**src/rtl/leg_solver_pkg.sv**
```systemverilog
// Shared definitions for the leg solver: default width, fixed latency and
// the controller state encoding.
package leg_solver_pkg;

   localparam int W_DEFAULT = 8;

   // Cycles from the accept edge to the cycle in which done is high.
   localparam int LATENCY = 3 * W_DEFAULT + 2;

   typedef enum logic [2:0] {
      IDLE,
      SQ_R,
      SQ_X,
      SUB,
      ROOT,
      DONE
   } state_t;

endpackage

```
**src/rtl/leg_solver_seq_squarer.sv**
```systemverilog
// Sequential shift-add squarer. The load cycle folds in multiplier bit 0,
// so a W-bit square needs the load plus W-1 step cycles. The product is
// held while neither load nor step is asserted.
module seq_squarer #(
   parameter int W = 8
) (
   input  logic           clk,
   input  logic           rst_n,
   input  logic           load,
   input  logic           step,
   input  logic [W-1:0]   operand,
   output logic [2*W-1:0] product
);

   logic [2*W-1:0] mcand_reg;
   logic [W-1:0]   mplier_reg;
   logic [2*W-1:0] acc_reg;

   // Shift-add accumulation, one multiplier bit per cycle, LSB first.
   always_ff @(posedge clk or negedge rst_n) begin
      if (!rst_n) begin
         mcand_reg  <= '0;
         mplier_reg <= '0;
         acc_reg    <= '0;
      end else if (load) begin
         mcand_reg  <= {{(W-1){1'b0}}, operand, 1'b0};
         mplier_reg <= {1'b0, operand[W-1:1]};
         acc_reg    <= operand[0] ? {{W{1'b0}}, operand} : '0;
      end else if (step) begin
         if (mplier_reg[0]) begin
            acc_reg <= acc_reg + mcand_reg;
         end
         mcand_reg  <= {mcand_reg[2*W-2:0], 1'b0};
         mplier_reg <= {1'b0, mplier_reg[W-1:1]};
      end
   end

   assign product = acc_reg;

endmodule

```
**src/rtl/leg_solver.sv**
```systemverilog
// Leg solver: y = floor(sqrt(r*r - x*x)) with a fixed-latency iterative
// datapath. One squarer is reused for r then x; the restoring square root
// lives here. x > r flags err and yields y = 0 without shortening latency.
module leg_solver
   import leg_solver_pkg::*;
#(
   parameter int W = W_DEFAULT
) (
   input  logic         clk,
   input  logic         rst_n,
   input  logic         start,
   input  logic [W-1:0] r_in,
   input  logic [W-1:0] x_in,
   output logic [W-1:0] y_out,
   output logic         done,
   output logic         busy,
   output logic         err
);

   localparam int CW = (W > 1) ? $clog2(W) : 1;

   state_t         state_reg, state_next;
   logic [CW-1:0]  cnt_reg, cnt_next;
   logic           cnt_last;

   logic           sq_load, sq_step;
   logic [W-1:0]   sq_operand;
   logic [2*W-1:0] sq_product;

   logic [W-1:0]   x_reg;
   logic [2*W-1:0] rsq_reg;
   logic [2*W-1:0] d_reg;
   logic [W+1:0]   rem_reg;
   logic [W-1:0]   root_reg;
   logic           err_flag_reg;
   logic [W-1:0]   y_reg;
   logic           err_reg;
   logic           done_reg;

   logic [1:0]     pair;
   logic [W+3:0]   rem_pair;
   logic [W+3:0]   sub_val;
   logic           trial_ok;
   logic [W+1:0]   trial;

   assign cnt_last = (cnt_reg == CW'(W - 1));

   // In IDLE the squarer is fed straight from r_in so that the accept edge
   // also performs the first squaring step; x is reloaded from its latch.
   assign sq_operand = (state_reg == SQ_R) ? x_reg : r_in;

   seq_squarer #(.W(W)) u_sq (
      .clk     (clk),
      .rst_n   (rst_n),
      .load    (sq_load),
      .step    (sq_step),
      .operand (sq_operand),
      .product (sq_product)
   );

   // Restoring sqrt trial: bring down the next pair and test against 4*root+1.
   assign pair     = d_reg[2*W-1 -: 2];
   assign rem_pair = {rem_reg, pair};
   assign sub_val  = {2'b00, root_reg, 2'b01};
   assign trial_ok = (rem_pair >= sub_val);
   assign trial    = rem_pair[W+1:0] - sub_val[W+1:0];

   // Controller state and phase counter.
   always_ff @(posedge clk or negedge rst_n) begin
      if (!rst_n) begin
         state_reg <= IDLE;
         cnt_reg   <= '0;
      end else begin
         state_reg <= state_next;
         cnt_reg   <= cnt_next;
      end
   end

   // Next-state sequencing and squarer control.
   always_comb begin
      state_next = state_reg;
      cnt_next   = cnt_reg;
      sq_load    = 1'b0;
      sq_step    = 1'b0;
      case (state_reg)
         IDLE: begin
            if (start) begin
               state_next = SQ_R;
               cnt_next   = '0;
               sq_load    = 1'b1;
            end
         end
         SQ_R: begin
            if (cnt_last) begin
               state_next = SQ_X;
               cnt_next   = '0;
               sq_load    = 1'b1;
            end else begin
               sq_step  = 1'b1;
               cnt_next = cnt_reg + 1'b1;
            end
         end
         SQ_X: begin
            if (cnt_last) begin
               state_next = SUB;
               cnt_next   = '0;
            end else begin
               sq_step  = 1'b1;
               cnt_next = cnt_reg + 1'b1;
            end
         end
         SUB: begin
            state_next = ROOT;
            cnt_next   = '0;
         end
         ROOT: begin
            if (cnt_last) begin
               state_next = DONE;
               cnt_next   = '0;
            end else begin
               cnt_next = cnt_reg + 1'b1;
            end
         end
         DONE: begin
            state_next = IDLE;
         end
         default: begin
            state_next = IDLE;
            cnt_next   = '0;
         end
      endcase
   end

   // Operand latch, difference, square-root iteration and result registers.
   always_ff @(posedge clk or negedge rst_n) begin
      if (!rst_n) begin
         x_reg        <= '0;
         rsq_reg      <= '0;
         d_reg        <= '0;
         rem_reg      <= '0;
         root_reg     <= '0;
         err_flag_reg <= 1'b0;
         y_reg        <= '0;
         err_reg      <= 1'b0;
         done_reg     <= 1'b0;
      end else begin
         done_reg <= 1'b0;
         case (state_reg)
            IDLE: begin
               if (start) begin
                  x_reg <= x_in;
               end
            end
            SQ_R: begin
               if (cnt_last) begin
                  rsq_reg <= sq_product;
               end
            end
            SUB: begin
               if (rsq_reg >= sq_product) begin
                  d_reg        <= rsq_reg - sq_product;
                  err_flag_reg <= 1'b0;
               end else begin
                  d_reg        <= '0;
                  err_flag_reg <= 1'b1;
               end
               rem_reg  <= '0;
               root_reg <= '0;
            end
            ROOT: begin
               d_reg <= {d_reg[2*W-3:0], 2'b00};
               if (trial_ok) begin
                  rem_reg <= trial;
               end else begin
                  rem_reg <= rem_pair[W+1:0];
               end
               root_reg <= {root_reg[W-2:0], trial_ok};
            end
            DONE: begin
               y_reg    <= root_reg;
               err_reg  <= err_flag_reg;
               done_reg <= 1'b1;
            end
            default: begin
            end
         endcase
      end
   end

   // Busy spans the whole operation including the cycle done is shown.
   assign busy  = (state_reg != IDLE) | done_reg;
   assign done  = done_reg;
   assign y_out = y_reg;
   assign err   = err_reg;

endmodule

```
**config.mk**
```make
export PLATFORM = asap7
export DESIGN_NAME = leg_solver
export DESIGN_NICKNAME = d
export VERILOG_FILES = /design/src/rtl/leg_solver_pkg.sv /design/src/rtl/leg_solver_seq_squarer.sv /design/src/rtl/leg_solver.sv
export SDC_FILE = /design/constraint.sdc
export NUM_CORES = 1
export LEC_CHECK = 0
export BUFFER_PORTS_ARGS = -buffer_cell BUFx2_ASAP7_75t_R
export CAP_MARGIN = 20
export CORE_MARGIN = 1.2
export CORE_UTILIZATION = 45
export CORNER = TC
export CTS_BUF_LIST = BUFx8_ASAP7_75t_R BUFx16f_ASAP7_75t_R
export CTS_CLUSTER_DIAMETER = 20
export DETAILED_ROUTE_END_ITERATION = 8
export HOLD_SLACK_MARGIN = 6.0
export SKIP_LAST_GASP = 1
export SYNTH_ARGS = -nofsm -noshare
export SYNTH_HDL_FRONTEND = slang
export SYNTH_SLANG_ARGS = --single-unit
```
**constraint.sdc**
```tcl
# times in ps, capacitances in fF
create_clock -name clk -period 1020 [get_ports clk]
set_input_delay 255 -clock clk [delete_from_list [all_inputs] [get_ports clk]]
set_output_delay 255 -clock clk [all_outputs]
set_load 5 [all_outputs]
```
Word-level counts from Yosys, hierarchy flattened:

Index checks and enable logic that the tools add are counted.

* register bits: 115
* bits in latches: 0
* memory bits (writable): 0
* ROM bits: 0
* bits of input ports: 19
* output and inout bits: 11
* word-level logic and storage cells: 73
* memories kept: 0

* add/subtract/negate cells: 4
* multipliers: 0
* divide/modulo/power cells: 0
* magnitude comparators: 2
* eq/ne operators: 10
* shifts and indexed selects: 0
* multiplexer cells: 29
* bitwise operators: 2
* reduce and logical (&&, ||, !) cells: 12

Operators by type and width (count)
* 2-to-1 mux 16 bit: 6
* 2-to-1 mux 8 bit: 4
* case mux 16 bit (2 select lines): 1
* case mux 10 bit (2 select lines): 1
* 2-to-1 mux 3 bit: 6
* adder 16 bit: 1
* >= comparator 16 bit: 1
* case mux 8 bit (2 select lines): 1
* subtractor 16 bit: 1
* case mux 3 bit (5 select lines): 1
* >= comparator 12 x 10 -> 1 bit: 1
* 2-to-1 mux 10 bit: 1
* subtractor 10 bit: 1
* equality test 3 bit (second input constant): 3
* case mux 3 bit (3 select lines): 1
* inequality test 2 bit (second input constant): 4
* AND reduction 2 bit: 4
* equality test 3 x 2 -> 1 bit (second input constant): 2
* 2-to-1 mux 1 bit: 6
* nonzero test 2 bit: 3
* AND reduction 4 bit: 1
* adder 3 x 1 -> 3 bit (second input constant): 1
* equality test 3 x 1 -> 1 bit (second input constant): 1
* logical NOT 3 bit: 1
* 6 further kinds: 6

Depth between registers and ports, before layout:

Gate-level depths: netlist of the first run.

* depth after elaboration: 5
* mapped depth: 13

Hierarchy:

A second synthesis of the first run with hierarchy kept.

* cell total of the unflattened synthesis: 825
* area, all modules: 116.042 um^2

By module, submodules not included
* leg_solver: times used 1, cells an instance 507, area each 73.483 um^2, seq. area each 28.431 um^2
* seq_squarer: times used 1, cells an instance 318, area each 42.559 um^2, seq. area each 14.405 um^2

Worst setup path after synthesis of the first run:

No wires, ideal clock.

* path kind: input-to-reg
* from: in start
* to: reg u_sq.acc_reg[1] (netlist: u_sq.product[1])
* setup time: 28.1 ps
* data arrival time: 418.6 ps
* slack: 573.3 ps
* cell stages on the path: 6
* path buffers: 1
* cell sequence: AND4x1 > BUFx2 > NOR2x1 > AND2x2 > AO21x1 > AOI22x1

* word-level cells in the longest chain between the ends: 4

RTL lines
* start: declaration: line leg_solver.sv:11 `input logic start,`
* 2-to-1 mux 1 bit (*): line leg_solver.sv:87 `if (start) begin`
* case mux 1 bit (2 select lines) (*): line leg_solver.sv:85 `case (state_reg)`
* nonzero test 2 bit (no line)
* AND reduction 2 bit (no line)
* end signal: assignment: line leg_solver_seq_squarer.sv:28 `acc_reg <= operand[0] ? {{W{1'b0}}, operand} : '0;`
* end signal: assignment: line leg_solver_seq_squarer.sv:31 `acc_reg <= acc_reg + mcand_reg;`
* end: declaration: line leg_solver_seq_squarer.sv:17 `logic [2*W-1:0] acc_reg;`

Every way passes the cells marked *; elsewhere a longest branch is shown, timed or not.
A chain may end at the register's enable or synchronous reset.

Worst setup path after layout of the first run:

* from: reg state_reg[2]
* to: reg u_sq.acc_reg[1] (netlist: u_sq.product[1])

* word-level cells in the longest chain between the ends: 5

RTL lines
* start: declaration: line leg_solver.sv:22 `state_t state_reg, state_next;`
* start signal: assignment: line leg_solver.sv:74 `state_reg <= state_next;`
* equality test 3 x 1 -> 1 bit or equality test 3 x 2 -> 1 bit (tied branches): line leg_solver.sv:50, leg_solver.sv:85
* OR reduction 2 bit (no line)
* 2-to-1 mux 1 bit
* nonzero test 2 bit (no line)
* AND reduction 2 bit (no line)

Parallel ways exist; a longest one is shown, timed or not.

==> metrics.txt, run 1 <==
FP Rows=56; largest net degree at the start of global routing=75; total chip power=between 1 and 1.5 mW; final wirelength=~1900 um; Die Span X=approximately 18 um; routed len/inst=between 1.5 and 2 um; final hold vios=0; Layout area overhead=13.4%; Mapped Area=between 100 and 150 sq um; warnings from Yosys=1; main combinational cell family by area after synthesis=compound AO/OA/AOI/OAI gates; clk sink count=113; I/O Buffers=29; Tmin final=roughly 550 ps; maxcap violations=0; compound-cell area share of the yosys netlist=21.4%; Post-synth ARST share=100%; GRT overflow=0; Yosys reg bits=between 100 and 150; PD cells=between 8000 and 9000 nW/um^2; DR vias/cell=about 7.0; diode count=0; post-synthesis cell count=~750; core area=roughly 230 sq um; CTS-repair resized insts=0; RSZ-0062 raised after global routing=no; Clock Path Buffers=2; TritonCTS clock tree=built; arrival time at the worst endpoint=between 600 and 700 ps; clk slew on worst S/H paths=~13 ps; part of the Yosys area used for sequential elements=approximately 40%; nets@finish=around 890; Slew Limit Fails=0; Starting DRT DRC Count=about 150; die span in y=17.8 um; Rel. slew slack=just under 40%; Fin Setup TNS=0 ps; CP endpoint kind=register; simple-gate share of the synthesized area=between 15 and 20%; 1st-pass router iterations=4; Worst Clk Skew=8.37 ps; hold buffers post-CTS=0; Clock Latency Late Sink=around 80 ps; num ports=30; post-synthesis xor/xnor area fraction=between 10 and 15%; distinct cell type count after synthesis=36; H-Tree Level Count=4; CTS root buf=BUFx8; Total GRT Usage=under 10%; first-pass GRT wire length=between 3000 and 4000 um; Synth area leaders=DFFASRHQNx1, XNOR2x2, NAND2x1; Initial Utilization=46.2%; most frequent cells in the layout=DFFASRHQNx1, TIEHIx1, INVx1; outcome=complete, no violations; Post-CTS Setup Bufs=0; worst slew pin tran=between 150 and 200 ps; via count=about 6900; P_leak=roughly 90 nW; Crit Path Class=register to register; Critical Path Fanout Max=26; total CTS buffers=17; WP data required=approximately 1100 ps; Tcrit/Tclk final=between 50 and 60%; min-delay worst type=register to register; Avg Cell Area, Syn=roughly 0.14 sq um; routability cong.=about 0.52; peak supply drop=around 4600 uV; drc violations=0; Die ar.=~320 sq um; DP HPWL=between 1000 and 1500 um; Antenna Nets Post-Route=0; startpoint types=register; layout cell share with drive strength beyond 1=34.5%; ys flop type=DFFASRHQNx1; Synth area leader=DFFASRHQNx1; top-area cell type share of the netlist area=40.0%; count of final setup violators=0; Adder-Cell Fraction of Synth Area=between 4 and 5%; Fmax achieved=1820 MHz; vias in the first global route=6632
routing by layer:
metal / wire, um / GRT usage, % / part of all wire (%)
M2: 756 / 16.5 / 39
M3: 1040 / 16.5 / 54
M4: 99 / 1.78 / 5.1
M5: 34 / 1.80 / 1.8
M6: 0 / 0 / 0
M7: 0 / 0 / 0
critical path: stages (launching register included):
cell,delay [ps]
DFFASRHQNx1,104
INVx1,49
OR3x1,38
BUFx3,43
NOR2x1,96
NOR2x1,90
AND2x2,50
AO21x1,25
AOI22x1,15
synthesized netlist by cell type (all sizes together), types with 2 or more instances:
library cell  number
DFFASRHQN        113
INV               86
NAND2             61
AO21              52
XNOR2             50
BUF               48
OA21              45
AND2              37
MAJ               30
XOR2              27
NOR2              26
OAI21             24
OR3               23
OAI22             18
OR2               18
OA211             16
AO22              15
AND3              14
AO222             10
AND4               6
AO32               5
AO221              4
AOI21              4
OR4                4
FA                 3
NAND3              2
OA22               2
final cells by class:
cell class / count / area, sq um
clock inverters: 14 / 1.52
tie cells: 113 / 4.94
clock buffers: 18 / 5.48
inverters: 86 / 3.76
multi-input cells: 500 / 56.8
repair buffers: 32 / 2.74
well taps: 112 / 3.27
fillers: 1172 / 111
flip-flops and latches: 113 / 42.8
logic make-up (layout without fill, tap and decap cells):
logic type / count (synthesis) / in the layout
AOI/OAI and AO/OA: 199 / 199
xor gates and xnor gates: 77 / 77
adders and majority gates: 33 / 33
buffers and inverters: 134 / 150
DFF: 113 / 113
other: 1 / 113
and+or+nand+nor: 191 / 191
power by group:
part,internal [mW],switching (mW),leakage [nW]
Clock,0.121,0.0730,10.2
Sequential,0.175,0.0626,17.3
Combinational,0.357,0.267,62.8
Total,0.653,0.403,90.4
through the flow:
| step | setup WS (ps) | cell area (sq um) | hold slack (ps) | utilization (%) | instances |
|---|---|---|---|---|---|
| after global placement | 440 | 114 | 56.3 | 49.1 | 955 |
| after global routing | 442 | 121 | 57.8 | 52.3 | 988 |
| after detailed placement | 435 | 114 | 56.8 | 49.1 | 955 |
| after floorplan | 573 | 112 | 54.4 | - | 860 |
| final | 471 | 121 | 56.4 | 52.3 | 988 |
| after CTS | 476 | 121 | 56.5 | 52.1 | 987 |
path summary, 6_finish.rpt:
| path | start | to | slack, ps | cells after the start |
|---|---|---|---|---|
| worst max-delay path | state_reg[2]$_DFFE_PN0P_ | u_sq.product[1]$_DFFE_PN0P_ | 471 | 8 |
| min in group asynchronous | rst_n | rsq_reg[13]$_DFFE_PN0P_ | 189 | 1 |
| worst max register to register | state_reg[2]$_DFFE_PN0P_ | u_sq.product[1]$_DFFE_PN0P_ | 471 | 8 |
| max in group asynchronous | rst_n | u_sq.product[3]$_DFFE_PN0P_ | 650 | 3 |
| worst min register to register | u_sq.mplier_reg[3]$_DFFE_PN0P_ | u_sq.mplier_reg[3]$_DFFE_PN0P_ | 56 | 1 |
| worst min-delay path | u_sq.mplier_reg[3]$_DFFE_PN0P_ | u_sq.mplier_reg[3]$_DFFE_PN0P_ | 56 | 1 |
(Power assumes the default switching activity.)
==> run 2, diff against run 1 <==
- PLACE_DENSITY: unset -> 0.66
- clock period: 1020 -> 463 ps (I/O delays scaled with it)
==> metrics.txt, run 2 (synthesized netlist as in run 1, its figures left out) <==
P_int=1.44 mW (+120%); Starting DRT DRC Count=181 (+25%); most frequent cells in the layout=DFFASRHQNx1, TIEHIx1, INVx1; 1st-pass router iterations=4 (unchanged); CP Cell Sequence=INVx1 > AND2x2 > FAx1 > OR2x2 > AO221x1 > AO32x1 > AO221x1 > AO21x2 > AO21x1 > AND4x1 > OA21x2 > AO222x2; CP max stage delay=62 ps (-42 ps); final std cells w/o fill=1004 (+1.6%); Tcrit/Tclk final=95.7% (+42 points); post-route worst setup slack=20.1 ps (-451 ps); WP data required=530 ps (-544 ps); DP Cell Count=971 (+1.7%); DR vias/cell=6.92 (-0.88%); diode count=0 (unchanged); drc violations=0 (unchanged); nets@finish=901 (+1.8%); GRT overflow=0 (unchanged); Crit Path Class=register to register; core area=232 sq um (unchanged); R2R Path Start=u_sq.product[0]$_DFFE_PN0P_; Layout area overhead=13.9%; pre-CTS WS=13.3 ps (-422 ps); WL M3=975 um (-5.9%); HP Start=u_sq.mplier_reg[3]$_DFFE_PN0P_; total chip power=2.31 mW (+120%); routability cong.=0.537 (+3.2%); Rel. slew slack=28.5% (-9.9 points); clk slew on worst S/H paths=12 ps (-2 ps); Worst Clk Skew=8.12 ps (-0.246 ps); combinational fraction of design power=60.1% (+0.9 points); arrival time at the worst endpoint=510 ps (-93 ps); Antenna Nets Post-Route=0 (unchanged); design area=122 sq um (+0.49%); Fin Setup TNS=0 ps (unchanged); Tmin final=443 ps (-106 ps); min-delay worst type=register to register; Net Sw Frac=37.8% (-0.36 points); startpoint types=register; Slew Limit Fails=0 (unchanged); RSZ-0062 raised after global routing=no; FP Rows=56 (unchanged); layout cell share with drive strength beyond 1=35.4% (+0.95 points); Critical Path Fanout Max=9 (-65%); CP endpoint kind=register; Die ar.=318 sq um (unchanged); switching power=873 uW (+120%); WL M4=106 um (+7.1%); DP HPWL=1360 um (-3.0%); sequential power share=22.2% (-0.3 points); worst slew pin tran=229 ps (+31.7 ps); total CTS buffers=17 (unchanged); peak supply drop=8460 uV (+83%); routed len/inst=1.84 um (-5.8%); Post-DP Area=115 sq um (+1.3%); H-Tree Level Count=4 (unchanged); outcome=complete, no violations; maxcap violations=0 (unchanged); num ports=30 (unchanged); clock share of power=17.8% (-0.6 points); Total GRT Usage=7.32% (-0.24 points); die span in y=17.8 um (unchanged); worst hold slack=55.3 ps (-1.13 ps); count of final setup violators=0 (unchanged); vias in the first global route=6470 (-2.4%); first-pass GRT wire length=3080 um (-3.3%); post-layout util=52.6% (+0.26 points); Crit. Startpoint=u_sq.product[0]$_DFFE_PN0P_; I/O Buffers=29 (unchanged); Fmax achieved=2260 MHz (+24%); CTS root buf=BUFx8; via count=6951 (+0.72%); hold buffers post-CTS=0 (unchanged); TritonCTS clock tree=built; wire length on M2=728 um (-3.7%); final hold vios=0 (unchanged); final wirelength=1840 um (-4.3%); largest net degree at the start of global routing=59 (-21%); Initial Utilization=46.2% (unchanged); PD cells=19000 nW/um^2 (+120%); Post-CTS Setup Bufs=0 (unchanged); Critical-path top delay cell=DFFASRHQNx1; clk sink count=113 (unchanged); critical path's most frequent cell=AO221x1; Die Span X=17.8 um (unchanged); Clock Path Buffers=2 (unchanged); P_leak=91.9 nW (+1.6%); Clock Latency Late Sink=79 ps (about the same)
-- run 2: cell count changes in the layout (fill, tap and decap cells not counted), moves of 2 or more --
| cell | change |
|---|---|
| INVx3 | +2 |
| INVx5 | -2 |
| INVx1 | +2 |
| BUFx3 | +15 |
-- run 2: path summary, 6_finish.rpt --
check,cells after the start,slack (ps),end
worst max register to register,12,20,d_reg[5]$_DFFE_PN0P_
worst max-delay path,12,20,d_reg[5]$_DFFE_PN0P_
min in group asynchronous,1,61,u_sq.product[10]$_DFFE_PN0P_
worst min register to register,1,55,u_sq.mplier_reg[3]$_DFFE_PN0P_
worst min-delay path,1,55,u_sq.mplier_reg[3]$_DFFE_PN0P_
max in group asynchronous,2,292,u_sq.product[8]$_DFFE_PN0P_
-- run 2: power groups by stage --
stage	clock [mW]	sequential (mW)	combinational, mW
after floorplan	0	0.471	1.33
after global placement	0	0.517	1.38
after CTS	0.414	0.513	1.39
final	0.410	0.513	1.39
after detailed placement	0	0.518	1.39
after global routing	0.424	0.523	1.44
-- run 2: repair_timing --
item                                   4_1_cts  5_1_grt
setup endpoints to repair                    0       12
gates resized for setup                      0        0
endpoints found under the hold margin        0        0
-- run 2: critical path, delay by kind of cell, from the launching register on --
kind,cells,cell delay [ps]
compound gates,7,238
fa+ha+maj,1,27
buf+inv,1,21
flops,1,62
simple gates,3,84
-- run 2: routing by layer --
layer | GRT usage, % | vias up | share of wire (%)
M6 | 0 | 0 | 0
M4 | 2.00 | 43 | 5.7
M1 | - | 2657 | -
M2 | 16.5 | 3989 | 39
M3 | 15.3 | 262 | 53
M7 | 0 | - | 0
M5 | 1.74 | 0 | 1.8
-- run 2: area by class of cell --
cell class	instances	area (sq um)
fillers	1203	110
well taps	112	3.27
flip-flops and latches	113	42.8
inverters	86	3.76
multi-input cells	501	56.9
clock buffers	17	5.31
clock inverters	15	1.17
repair buffers	47	3.76
tie cells	113	4.94
==> run 3, diff against run 2 <==
- REMOVE_ABC_BUFFERS: unset -> 1
==> metrics.txt, run 3 (synthesized netlist as in run 1, its figures left out) <==
WP data required=531 ps (about the same); reg2reg end=d_reg[15]$_DFFE_PN0P_; num ports=30 (unchanged); fill count=1194 (-0.75%); WP buf/inv=1 (unchanged); Die Span X=17.8 um (unchanged); FP Rows=56 (unchanged); layout cell share with drive strength beyond 1=35.5% (+0.040 points); startpoint types=register; total chip power=2.29 mW (-0.78%); peak supply drop=7520 uV (-11%); CTS-repair resized insts=0 (unchanged); Fin Setup TNS=0 ps (unchanged); DR vias/cell=6.84 (-1.3%); PD cells=18800 nW/um^2 (-0.69%); Crit path depth=12 (unchanged); Clock Path Buffers=2 (unchanged); hold buffers post-CTS=0 (unchanged); core area=232 sq um (unchanged); Crit Path Class=register to register; Tcrit/Tclk final=96.2% (+0.53 points); Slew Limit Fails=0 (unchanged); H-Tree Level Count=4 (unchanged); Tmin final=445 ps (+2.45 ps); arrival time at the worst endpoint=513 ps (+3 ps); largest net degree at the start of global routing=48 (-19%); P_leak=91.8 nW (about the same); final wirelength=1820 um (-1.1%); Clock Latency Late Sink=79 ps (about the same); 1st-pass router iterations=3 (-1); critical path's most frequent cell=AO221x1; routed len/inst=1.82 um (-0.99%); Critical Path Fanout Max=9 (unchanged); Die ar.=318 sq um (unchanged); Layout area overhead=13.8% (about the same); nets@finish=900 (-0.11%); Total GRT Usage=7.23% (-0.093 points); R2R Path Start=u_sq.product[0]$_DFFE_PN0P_; worst slew pin tran=167 ps (-61.8 ps); CTS root buf=BUFx8; count of final setup violators=0 (unchanged); r2r worst-path depth=12 (unchanged); GRT overflow=0 (unchanged); outcome=complete, no violations; Antenna Nets Post-Route=0 (unchanged); Critical-path top delay cell=DFFASRHQNx1; Starting DRT DRC Count=120 (-34%); CP endpoint kind=register; CP max stage delay=62 ps (about the same); delay-heaviest family, CP=compound AO/OA/AOI/OAI gates; CP Cell Sequence=INVx1 > AND2x2 > FAx1 > OR2x2 > AO221x1 > AO32x1 > AO221x1 > AO21x2 > AO21x1 > AND4x1 > OA21x2 > AO222x2; worst hold slack=48.0 ps (-7.30 ps); Rel. slew slack=47.8% (+19 points); first-pass GRT wire length=3040 um (-1.4%); RSZ-0062 raised after global routing=no; DP HPWL=1330 um (-1.9%); clk sink count=113 (unchanged); Post-DP Area=115 sq um (about the same); min-delay worst type=input port to async pin; die span in y=17.8 um (unchanged); clk slew on worst S/H paths=13 ps (about the same); most frequent cells in the layout=DFFASRHQNx1, TIEHIx1, INVx1; Worst Clk Skew=6.85 ps (-1.27 ps); Crit. Startpoint=u_sq.product[0]$_DFFE_PN0P_; end point of the critical path=d_reg[15]$_DFFE_PN0P_; Reg2Reg Setup Slack=18 ps (-2 ps); I/O Buffers=29 (unchanged); vias in the first global route=6383 (-1.3%); TritonCTS clock tree=built; diode count=0 (unchanged); total CTS buffers=17 (unchanged); Post-CTS Setup Bufs=0 (unchanged); Fmax achieved=2250 MHz (-0.55%); via count=6856 (-1.4%); drc violations=0 (unchanged); design area=122 sq um (about the same); final hold vios=0 (unchanged); maxcap violations=0 (unchanged); Initial Utilization=46.2% (unchanged); routability cong.=0.533 (-0.71%)
run 3: final cells by class:
cell class                 count  area [sq um]  share of cell area (%)
clock buffer                  17          5.31                    4.36
clock inverter                15          1.15                   0.946
inverter                      86          3.76                    3.09
tap                          112          3.27                    2.68
tie                          113          4.94                    4.06
multi-input combinational    501          56.9                    46.7
sequential                   113          42.8                    35.2
timing repair buffer          46          3.67                    3.02
run 3: how the worst min path moves through the flow:
stage,slack [ps],to,start,cells after the start
floorplan,54,u_sq.mplier_reg[3]$_DFFE_PN0P_,u_sq.mplier_reg[3]$_DFFE_PN0P_,1
global placement,56,u_sq.mplier_reg[3]$_DFFE_PN0P_,u_sq.mplier_reg[3]$_DFFE_PN0P_,1
detailed placement,56,u_sq.mplier_reg[3]$_DFFE_PN0P_,u_sq.mplier_reg[3]$_DFFE_PN0P_,1
CTS,53,u_sq.mcand_reg[13]$_DFFE_PN0P_,rst_n,1
global route,49,u_sq.mcand_reg[13]$_DFFE_PN0P_,rst_n,1
finish,48,u_sq.mcand_reg[13]$_DFFE_PN0P_,rst_n,1
run 3: per-layer routing:
layer  GRT usage [%]  up-vias  wire (um)
M3              15.2      229        960
M2              16.2     3942        739
M1                 -     2655          -
M6                 0        0          0
M4              2.02       30         94
M5              1.77        0         29
M7                 0        -          0
run 3: report_power, final:
group          switching [mW]  total, mW  internal (mW)
Sequential              0.127      0.512          0.385
Combinational           0.587       1.37          0.785
Clock                   0.153      0.408          0.255
Total                   0.867       2.29           1.43
run 3: through the flow:
stage / utilization (%) / instances / setup slack [ps]
CTS: 52.5 / 1002 / 8.12
global placement: 49.7 / 970 / 20.3
detailed placement: 49.7 / 970 / 14.2
global route: 52.5 / 1003 / 1.10
finish: 52.5 / 1003 / 17.6
floorplan: - / 812 / -50.9
